[src/rtl/food_placer.sv]
`default_nettype none
// ============================================================================
// food_placer : places food at a free grid cell, random draws then raster scan
// Rev 1.0
// ============================================================================
module food_placer #(
  parameter int GRID_W    = 32,
  parameter int GRID_H    = 24,
  parameter int MAX_TRIES = 8,
  parameter int INIT_X    = 20,
  parameter int INIT_Y    = 12,
  localparam int XW = (GRID_W > 2) ? $clog2(GRID_W) : 1,
  localparam int YW = (GRID_H > 2) ? $clog2(GRID_H) : 1
) (
  input  logic          clk,
  input  logic          rst,
  input  logic          place_req,
  input  logic [7:0]    rnd,
  output logic          q_valid,
  output logic [XW-1:0] q_x,
  output logic [YW-1:0] q_y,
  input  logic          occ_hit,
  output logic          busy,
  output logic [XW-1:0] food_x,
  output logic [YW-1:0] food_y,
  output logic          food_valid,
  output logic          grid_full
);

  localparam int              c_CW       = $clog2(GRID_W * GRID_H) + 1;
  localparam int              c_TW       = $clog2(MAX_TRIES + 1);
  localparam logic [XW:0]     c_GW_EXT   = (XW + 1)'(GRID_W);
  localparam logic [YW:0]     c_GH_EXT   = (YW + 1)'(GRID_H);
  localparam logic [XW-1:0]   c_GW_LO    = XW'(GRID_W);
  localparam logic [YW-1:0]   c_GH_LO    = YW'(GRID_H);
  localparam logic [XW-1:0]   c_X_LAST   = XW'(GRID_W - 1);
  localparam logic [YW-1:0]   c_Y_LAST   = YW'(GRID_H - 1);
  localparam logic [c_CW-1:0] c_CNT_LAST = c_CW'(GRID_W * GRID_H - 1);
  localparam logic [c_TW-1:0] c_TRIES    = c_TW'(MAX_TRIES);

  typedef enum logic [2:0] {
    S_IDLE   = 3'd0,
    S_DRAW_X = 3'd1,
    S_DRAW_Y = 3'd2,
    S_QUERY  = 3'd3,
    S_CHECK  = 3'd4,
    S_SCAN   = 3'd5,
    S_FAIL   = 3'd6
  } state_t;

  state_t          r_state;
  logic [XW-1:0]   r_cand_x, r_q_x, r_food_x;
  logic [YW-1:0]   r_cand_y, r_q_y, r_food_y;
  logic [c_TW-1:0] r_tries;
  logic [c_CW-1:0] r_scan_cnt;
  logic            r_scan_mode, r_q_valid, r_busy, r_food_valid, r_grid_full;

  logic [XW-1:0]   w_rx, w_draw_x, w_scan_x;
  logic [YW-1:0]   w_ry, w_draw_y, w_scan_y;
  logic [c_TW-1:0] w_tries_nxt;
  logic            w_x_wrap;
  logic            w_unused_rnd;

  // r < 2*GRID_W always holds, so one conditional subtract folds it into range
  assign w_rx     = rnd[XW-1:0];
  assign w_ry     = rnd[YW-1:0];
  assign w_draw_x = ({1'b0, w_rx} >= c_GW_EXT) ? (w_rx - c_GW_LO) : w_rx;
  assign w_draw_y = ({1'b0, w_ry} >= c_GH_EXT) ? (w_ry - c_GH_LO) : w_ry;
  assign w_unused_rnd = ^rnd;

  assign w_x_wrap = (r_cand_x == c_X_LAST);
  assign w_scan_x = w_x_wrap ? '0 : r_cand_x + 1'b1;
  assign w_scan_y = !w_x_wrap ? r_cand_y :
                    (r_cand_y == c_Y_LAST) ? '0 : r_cand_y + 1'b1;

  assign w_tries_nxt = r_tries + 1'b1;

  always_ff @(posedge clk) begin
    if (rst) begin
      r_state      <= S_IDLE;
      r_cand_x     <= '0;
      r_cand_y     <= '0;
      r_q_x        <= '0;
      r_q_y        <= '0;
      r_food_x     <= XW'(INIT_X);
      r_food_y     <= YW'(INIT_Y);
      r_tries      <= '0;
      r_scan_cnt   <= '0;
      r_scan_mode  <= 1'b0;
      r_q_valid    <= 1'b0;
      r_busy       <= 1'b0;
      r_food_valid <= 1'b0;
      r_grid_full  <= 1'b0;
    end else begin
      r_q_valid    <= 1'b0;
      r_food_valid <= 1'b0;
      r_grid_full  <= 1'b0;
      case (r_state)
        S_IDLE: begin
          if (place_req) begin
            r_state     <= S_DRAW_X;
            r_busy      <= 1'b1;
            r_tries     <= '0;
            r_scan_mode <= 1'b0;
            r_scan_cnt  <= '0;
          end
        end
        S_DRAW_X: begin
          r_cand_x <= w_draw_x;
          r_state  <= S_DRAW_Y;
        end
        S_DRAW_Y: begin
          r_cand_y  <= w_draw_y;
          r_q_x     <= r_cand_x;
          r_q_y     <= w_draw_y;
          r_q_valid <= 1'b1;
          r_state   <= S_QUERY;
        end
        S_QUERY: r_state <= S_CHECK;
        S_CHECK: begin
          if (!occ_hit) begin
            r_food_x     <= r_cand_x;
            r_food_y     <= r_cand_y;
            r_food_valid <= 1'b1;
            r_busy       <= 1'b0;
            r_state      <= S_IDLE;
          end else if (!r_scan_mode) begin
            r_tries <= w_tries_nxt;
            if (w_tries_nxt == c_TRIES) begin
              r_scan_mode <= 1'b1;
              r_state     <= S_SCAN;
            end else begin
              r_state <= S_DRAW_X;
            end
          end else if (r_scan_cnt == c_CNT_LAST) begin
            r_state <= S_FAIL;
          end else begin
            r_state <= S_SCAN;
          end
        end
        S_SCAN: begin
          r_cand_x   <= w_scan_x;
          r_cand_y   <= w_scan_y;
          r_q_x      <= w_scan_x;
          r_q_y      <= w_scan_y;
          r_q_valid  <= 1'b1;
          r_scan_cnt <= r_scan_cnt + 1'b1;
          r_state    <= S_QUERY;
        end
        S_FAIL: begin
          r_grid_full <= 1'b1;
          r_busy      <= 1'b0;
          r_state     <= S_IDLE;
        end
        default: begin
          r_busy  <= 1'b0;
          r_state <= S_IDLE;
        end
      endcase
    end
  end

  assign q_valid    = r_q_valid;
  assign q_x        = r_q_x;
  assign q_y        = r_q_y;
  assign busy       = r_busy;
  assign food_x     = r_food_x;
  assign food_y     = r_food_y;
  assign food_valid = r_food_valid;
  assign grid_full  = r_grid_full;

endmodule
`default_nettype wire

[config.mk]
export PLATFORM = ihp-sg13g2
export DESIGN_NAME = food_placer
export DESIGN_NICKNAME = d
export VERILOG_FILES = /design/src/rtl/food_placer.sv
export SDC_FILE = /design/constraint.sdc
export NUM_CORES = 1
export LEC_CHECK = 0
export BUFFER_PORTS_ARGS = -buffer_cell sg13g2_buf_1
export CORE_ASPECT_RATIO = 1.5
export CORE_MARGIN = 17
export CORE_UTILIZATION = 58
export CTS_CLUSTER_DIAMETER = 40
export CTS_CLUSTER_SIZE = 8
export DETAILED_ROUTE_END_ITERATION = 12
export GPL_TIMING_DRIVEN = 0
export PLACE_DENSITY = 0.88
export SETUP_SLACK_MARGIN = 0.05
export SYNTH_ARGS = -nofsm -noshare
export SYNTH_HDL_FRONTEND = slang
export SYNTH_SLANG_ARGS = --single-unit
[constraint.sdc]
create_clock -name clk -period 1.2 [get_ports clk]
set_clock_uncertainty 0.1 [all_clocks]
set_input_delay 0.12 -clock clk [delete_from_list [all_inputs] [get_ports clk]]
set_output_delay 0.12 -clock clk [all_outputs]
set_load 0.005 [all_outputs]
==> impl_metrics.tcl, run 1 <==
set metrics [dict create \
    switching_share 0.201 \
    yosysMostFrequentCell "dfrbpq_1" \
    ir_worst_vdd_mv 8.40 \
    nets 494 \
    final_cell_area_sq_um 6780 \
    cts-buffers-inserted 9 \
    crit_path_end_kind "register" \
    drtPass1Iterations 5 \
    antenna_found_initial 0 \
    synth_top_area_cell "dfrbpq_1" \
    finalCritPeriodShare 1.14 \
    multi_input_area_sq_um 2430 \
    remaining_drc_errors 0 \
    worstSetupPathType "register to register" \
    tritoncts "built" \
    p_switching_mw 0.685 \
    seq_area_sq_um 2360 \
    clock_power_share 0.185 \
    h-tree-depth 3 \
    die_h_um 147 \
    netlist_area_sq_um 4930 \
    p_per_area_nw_per_um2 502 \
    grt_max_degree 9 \
    die_area_sq_um 16000 \
    synth_area_leaders "dfrbpq_1, a21oi_1, o21ai_1" \
    grt_pass1_vias 2647 \
    num_vias 3408 \
    yosysTopAreaCellShare 0.477 \
    clock-sinks 48 \
    violations "setup timing" \
    io_pins 36 \
    fmax_mhz 732 \
    taps 0 \
    pwr-share-comb 0.155 \
    grt_pass1_wl_mm 17.6 \
    fin_crit_ns 1.37 \
    dpl_cell_area_sq_um 5620 \
    ys_ff_latch 48 \
    drt_iter0_drc 526 \
    fin_ws_ns -0.166 \
    intPower_mw 2.72 \
    syn_inst 319 \
    crit_fanout 7 \
    globalplace.congestion 0.469 \
    wirelength_mm 15.3 \
    core_sq_um 8210 \
    min_path_type "input pin to register" \
    grtUsageTotal 0.101 \
    insertion_delay_ns 0.23 \
    design_power_total_mw 3.41 \
    wl_per_cell_um 32.0 \
    setup-tns-final_ns -1.74 \
    critPathMaxStageDelay_ns 0.21 \
    synth.top_cells.by_count "dfrbpq_1, a21oi_1, o21ai_1" \
    setup_violations 31 \
    synth-main-ff-cell "dfrbpq_1" \
    clkTransAtPathRegs_ns 0.05 \
    synth-seq-area-share 0.477 \
    drive_gt1_frac 0.188 \
    grt-ovfl-total 0 \
    routed_via_density 7.10 \
    hold_viol_final 0 \
    slew_violations 0 \
    cts_hold_buf 0 \
    critPathArrivalTime_ns 1.36 \
    area_growth_pct 37.6 \
    leakage_nw 149 \
    seqPwrFrac 0.659 \
    max_cap_viol_count 0 \
    initial_core_util 0.600 \
    synth_cell_types 32 \
    worstPathCellList "buf_2 -> buf_8 -> buf_16 -> nor2_2 -> a22oi_1 -> buf_2 -> a22oi_1 -> a21oi_1" \
    run_status "finished with violations" \
    std_cell_rows 29 \
    slew-limit-headroom 0.901 \
    port-buffer-count 32 \
    rsz0062_at_grt "true" \
    n_fill_cell 261 \
    die_x_um 109 \
    fanout_violations 0 \
    fin_util 0.826 \
    yosys_warnings 1 \
    max-clock-path-buffers 2 \
    cts-root-buf "buf_4" \
    hpwlAfterDp_mm 8.02 \
    cp_slowest_cell "dfrbpq_2" \
    start_kind "register" \
    worst_pin_slew_ns 0.249 \
    diodes 0 \
    antenna_left 0 \
    avgSynthCellArea_sq_um 15.4 \
    required_ns 1.20 \
]
-- worst max-delay path, delay by kind of cell (launching register included) --
kind,cells,cell delay (ns)
AOI/OAI and AO/OA,3,0.42
buffers and inverters,4,0.37
DFF,1,0.21
and+or+nand+nor,1,0.13
-- metal layers --
metal   global-route usage  wire length (um)  part of all wire
Metal2               0.294              7210              0.47
Metal3               0.113              5130              0.33
Metal4              0.0251              2970              0.19
Metal5                   0                28            0.0018
-- logic make-up (layout without fill, tap and decap cells) --
family                 count (synthesis)  in the layout  synth area share
AND/OR/NAND/NOR                      144            144             0.273
AO/OA/AOI/OAI                         86             86             0.174
flip-flops                            48             48             0.477
buffers and inverters                 36            150            0.0608
XOR/XNOR                               2              2           0.00589
multiplexers                           2              2           0.00737
other                                  1             48           0.00147
-- sequential cells by signal, indices dropped and copies added (netlist names) --
signal and count:
q_y 5, grid_full 1, r_tries 4, q_valid 1, r_state 3, busy 1
food_x 5, food_valid 1, r_scan_mode 1, r_cand_x 5, r_scan_cnt 11, food_y 5
q_x 5
-- power groups by stage --
stage                     logic (mW)  registers (mW)  clock network, mW
after detailed placement       0.296            2.27                  0
final                          0.529            2.25              0.631
after global placement         0.272            2.27                  0
after floorplan                0.197            2.26                  0
after global routing           0.555            2.25              0.683
after CTS                      0.358            2.24              0.618
-- placed cells by master (no fill, tap or decap), drive strengths merged --
cell type	count
dfrbpq	48
xnor2	2
nor3	20
mux2	2
buf	134
nand2	22
or3	2
tiehi	48
or2	6
nor4	6
and3	4
nand3b	5
a22oi	15
nand4	4
or4	2
o21ai	28
nor2	17
a21o	5
nand3	15
nor2b	10
and2	9
a221oi	5
inv	16
a21oi	33
nand2b	22
-- timing repair --
item | 4_1_cts | 5_1_grt
pin swaps | 14 | 36
endpoints found under the setup margin | 43 | 43
resized for setup | 33 | 58
hold endpoints to repair | 0 | 0
setup buffers | 25 | 34
-- metrics by stage --
stage / hold WS [ns] / cells / setup slack (ns)
2_1_floorplan: 0.106 / 366 / 0.143
3_3_place_gp: 0.191 / 398 / 0.0264
3_5_place_dp: 0.194 / 414 / -0.222
4_1_cts: 0.0109 / 447 / 0.0241
5_1_grt: 0.0212 / 480 / -0.216
6_report: 0.0218 / 480 / -0.166
-- cell type report --
| cell class | instances | share of cell area |
|---|---|---|
| Inverter | 16 | 0.0131 |
| Timing Repair Buffer | 106 | 0.169 |
| Buffer | 19 | 0.0412 |
| Tie cell | 48 | 0.0514 |
| Multi-Input combinational cell | 234 | 0.358 |
| Clock buffer | 9 | 0.0193 |
| Sequential cell | 48 | 0.348 |
-- final timing paths --
| kind | startpoint | slack [ns] | cells after the start | endpoint |
|---|---|---|---|---|
| min reg2reg | food_y[4] | 0.22 | 2 | food_y[4] |
| max reg2reg | r_state[0] | -0.17 | 8 | q_x[3] |
| max | r_state[0] | -0.17 | 8 | q_x[3] |
| min | rnd[1] | 0.02 | 3 | r_cand_x[1] |
(Power assumes the default switching activity.)
==> run 2, diff against run 1 <==
--- a/config.mk
+++ b/config.mk
@@ -6,9 +6,11 @@
 export NUM_CORES = 1
 export LEC_CHECK = 0
 export BUFFER_PORTS_ARGS = -buffer_cell sg13g2_buf_1
+export CELL_PAD_IN_SITES_DETAIL_PLACEMENT = 0
+export CELL_PAD_IN_SITES_GLOBAL_PLACEMENT = 1
 export CORE_ASPECT_RATIO = 1.5
 export CORE_MARGIN = 17
-export CORE_UTILIZATION = 58
+export CORE_UTILIZATION = 46
 export CTS_CLUSTER_DIAMETER = 40
 export CTS_CLUSTER_SIZE = 8
 export DETAILED_ROUTE_END_ITERATION = 12
==> impl_metrics.tcl, run 2 (synthesis gave the netlist of run 1 again) <==
set metrics [dict create \
    io_pins 36 \
    critPathArrivalTime_ns 1.26 \
    grt_pass1_vias 2595 \
    die_x_um 118 \
    insertion_delay_ns 0.23 \
    grtUsageTotal 0.0778 \
    std_cell_rows 33 \
    run_status "finished with violations" \
    largest_register_ffs 11 \
    slew-limit-headroom 0.906 \
    grt_max_degree 9 \
    clock-sinks 48 \
    design_power_total_mw 3.35 \
    setup-tns-final_ns -0.0744 \
    grt_pass1_wl_mm 16.6 \
    final_common_cell "buf_1" \
    antenna_left 0 \
    slew_violations 0 \
    remaining_drc_errors 0 \
    final_cell_mix "buf_1, tiehi, dfrbpq_1" \
    violations "setup timing" \
    ir_worst_vdd_mv 2.52 \
    cts-buffers-inserted 9 \
    finalCritPeriodShare 1.04 \
    globalplace.congestion 0.443 \
    start_kind "register" \
    rsz0062_at_grt "true" \
    diodes 0 \
    reg2reg_slack_ns -0.04 \
    crit_fanout 4 \
    leakage_nw 271 \
    worstSetupPathType "register to register" \
    pre_cts_slack_ns -0.255 \
    min_path_type "input pin to register" \
    wirelength_mm 12.1 \
    top_register "r_scan_cnt" \
    tritoncts "built" \
    core_sq_um 10500 \
    clkTransAtPathRegs_ns 0.05 \
    num_vias 2918 \
    wl_per_cell_um 25.6 \
    multi_input_area_sq_um 2400 \
    p_per_area_nw_per_um2 488 \
    setup_violations 3 \
    max_cap_viol_count 0 \
    initial_core_util 0.470 \
    fin_ws_ns -0.0421 \
    antenna_found_initial 0 \
    hpwlAfterDp_mm 7.86 \
    seq_area_sq_um 2360 \
    fin_crit_ns 1.24 \
    taps 0 \
    crit_path_end_kind "register" \
    h-tree-depth 3 \
    fanout_violations 0 \
    area_growth_pct 39.4 \
    whs_ns 0.0264 \
    nets 488 \
    port-buffer-count 32 \
    hold_viol_final 0 \
    n_fill_cell 529 \
    routed_via_density 6.16 \
    drt_iter0_drc 350 \
    fmax_mhz 805 \
    cts-root-buf "buf_4" \
    worst_pin_slew_ns 0.235 \
    max-clock-path-buffers 2 \
    die_h_um 161 \
    drtPass1Iterations 4 \
    drive_gt1_frac 0.186 \
    required_ns 1.22 \
    grt-ovfl-total 0 \
    die_area_sq_um 19000 \
]
-- run 2: power by group --
group          switching [mW]  internal (mW)  total (mW)
Clock                   0.345          0.276       0.621
Combinational           0.251          0.237       0.488
Sequential             0.0386           2.21        2.24
Total                   0.634           2.72        3.35
-- run 2: what timing repair did --
item,in CTS,in global routing
setup endpoints to repair,43,41
endpoints found under the hold margin,0,0
pin swaps,13,39
hold buffers,0,0
gates cloned,0,0
setup buffers,21,31
gates resized for setup,36,57
-- run 2: worst paths after layout --
kind / from / to / cells past startpoint
hold / removal: rnd[3] / r_cand_x[3] / 3
hold reg to reg: food_x[1] / food_x[1] / 2
setup / recovery: r_state[0] / q_y[3] / 6
setup reg to reg: r_state[0] / q_y[3] / 6
-- run 2: cell type report --
cell class,count,share of cell area
sequential,48,0.344
timing repair buffer,100,0.175
tie,48,0.0507
inverter,16,0.0129
clock buffer,9,0.0190
buffer,19,0.0494
multi-input combinational,234,0.349
-- run 2: per-stage QoR --
step	utilization	instances	cell area [sq um]
finish	0.656	474	6870
global route	0.656	474	6870
CTS	0.584	443	6120
detailed placement	0.536	414	5620
global placement	0.525	398	5500
floorplan	-	366	5270
-- run 2: layer usage --
metal / vias up / routed length, um / global-route usage
Metal2: 1301 / 6800 / 0.222
Metal1: 1432 / - / -
Metal5: - / 0 / 0
Metal3: 185 / 4130 / 0.0996
Metal4: 0 / 1200 / 0.00466
-- run 2: critical path, cell delays in order (launching register included) --
cell	delay (ns)
dfrbpq_2	0.23
nand3b_1	0.10
buf_4	0.11
buf_4	0.09
or3_1	0.19
a221oi_1	0.20
a21o_1	0.11
==> run 3, diff against run 2 <==
--- a/config.mk
+++ b/config.mk
@@ -5,16 +5,15 @@
 export SDC_FILE = /design/constraint.sdc
 export NUM_CORES = 1
 export LEC_CHECK = 0
-export BUFFER_PORTS_ARGS = -buffer_cell sg13g2_buf_1
 export CELL_PAD_IN_SITES_DETAIL_PLACEMENT = 0
 export CELL_PAD_IN_SITES_GLOBAL_PLACEMENT = 1
 export CORE_ASPECT_RATIO = 1.5
-export CORE_MARGIN = 17
-export CORE_UTILIZATION = 46
+export CORE_MARGIN = 22
+export CORE_UTILIZATION = 49
 export CTS_CLUSTER_DIAMETER = 40
 export CTS_CLUSTER_SIZE = 8
 export DETAILED_ROUTE_END_ITERATION = 12
-export GPL_TIMING_DRIVEN = 0
+export DONT_BUFFER_PORTS = 1
 export PLACE_DENSITY = 0.88
 export SETUP_SLACK_MARGIN = 0.05
 export SYNTH_ARGS = -nofsm -noshare
==> impl_metrics.tcl, run 3 (synthesis gave the netlist of run 1 again) <==
set metrics [dict create \
    io_pins 36 \
    p_per_area_nw_per_um2 535 \
    critPathArrivalTime_ns 1.17 \
    grtUsageTotal 0.0651 \
    whs_ns -0.157 \
    start_kind "register" \
    die_area_sq_um 21000 \
    setup_violations 0 \
    dpl.cell_count 391 \
    grt_pass1_wl_mm 15.3 \
    tritoncts "built" \
    max-clock-path-buffers 2 \
    leakage_nw 272 \
    final_cells 419 \
    fin_util 0.597 \
    slew-limit-headroom 0.919 \
    multi_input_area_sq_um 2330 \
    die_x_um 126 \
    r2r_cells 5 \
    seq_area_sq_um 2360 \
    largest_register_ffs 11 \
    fin_crit_ns 1.14 \
    insertion_delay_ns 0.24 \
    wirelength_mm 9.83 \
    globalplace.congestion 0.484 \
    drtPass1Iterations 4 \
    drt_iter0_drc 172 \
    initial_core_util 0.499 \
    rsz0062_at_grt "true" \
    worstReg2RegStart "r_state[0]" \
    violations "hold timing" \
    final_cell_mix "tiehi, dfrbpq_1, buf_1" \
    metal4WireLength_um 645 \
    regToRegEndpoint "q_y[4]" \
    antenna_found_initial 0 \
    drive_gt1_frac 0.126 \
    crit_end "q_y[4]" \
    slew_violations 0 \
    remaining_drc_errors 0 \
    dpl_cell_area_sq_um 5430 \
    crit_fanout 5 \
    die_h_um 167 \
    clock-sinks 48 \
    num_vias 2557 \
    fanout_violations 0 \
    cts-buffers-inserted 9 \
    cts_hold_buf 5 \
    top_register "r_scan_cnt" \
    fmax_mhz 874 \
    worst_pin_slew_ns 0.204 \
    reg2reg_slack_ns 0.06 \
    fin_ws_ns 0.0561 \
    taps 0 \
    wl_per_cell_um 23.5 \
    pre_cts_slack_ns -0.00140 \
    required_ns 1.22 \
    hold_depth 1 \
    dr_wl_metal3_mm 3.62 \
    diodes 0 \
    grt-ovfl-total 0 \
    max_cap_viol_count 0 \
    hold_viol_final 39 \
    min_path_type "input pin to register" \
    routed_via_density 6.10 \
    std_cell_rows 32 \
    final_common_cell "tiehi" \
    ir_worst_vdd_mv 5.31 \
    routedLengthmetal2_mm 5.56 \
    grt_pass1_vias 2324 \
    worstSetupPathType "register to register" \
    nets 433 \
    port-buffer-count 0 \
    crit_path_end_kind "register" \
    cp-startpoint "r_state[0]" \
    antenna_left 0 \
    clkTransAtPathRegs_ns 0.05 \
    core_sq_um 9870 \
    n_fill_cell 541 \
    final_cell_area_sq_um 5900 \
    area_growth_pct 19.7 \
    grt_max_degree 44 \
    hpwlAfterDp_mm 7.34 \
    h-tree-depth 3 \
    cts-root-buf "buf_4" \
    run_status "finished with violations" \
    finalCritPeriodShare 0.953 \
]
==> run 3: cell type report <==
type	instances	area share
inverter	16	0.0151
tie	48	0.0591
multi-input combinational	234	0.395
sequential	48	0.399
clock buffer	9	0.0222
timing repair buffer	64	0.109
==> run 3: layer usage <==
metal | global-route usage | part of all wire | up-vias
Metal3 | 0.0833 | 0.37 | 94
Metal2 | 0.190 | 0.57 | 1147
Metal5 | 0 | 0 | -
Metal4 | 0 | 0.066 | 0
Metal1 | - | - | 1316
==> run 3: timing repair <==
item                                    CTS  global route
setup buffers                             1            13
cloned                                    0             0
endpoints found under the setup margin   12            28
resized for setup                         6            23
pin swaps                                 2            18
hold endpoints to repair                 39            36
==> run 3: worst min path at each step <==
stage / from / endpoint
final: rst / r_tries[1]
after global routing: rst / r_tries[1]
after CTS: rst / food_y[0]
after detailed placement: rst / food_y[0]
after global placement: rst / food_y[4]
after floorplan: place_req / r_tries[1]
==> run 3: per-stage QoR <==
step / power [mW] / setup TNS [ns]
2_1_floorplan: 2.46 / 0
3_3_place_gp: 2.52 / 0
3_5_place_dp: 2.53 / -0.00140
4_1_cts: 3.15 / 0
5_1_grt: 3.27 / -0.0337
6_report: 3.16 / 0
==> run 3: where the power goes <==
part	switching (mW)	internal (mW)
sequential	0.0257	2.20
clock	0.341	0.276
combinational	0.184	0.126
==> run 3: critical path, stage by stage, from the launching register on <==
cell and delay (ns):
dfrbpq_2 0.21, nand3b_1 0.13, buf_2 0.13, or4_1 0.19
a221oi_1 0.15, a21o_1 0.11
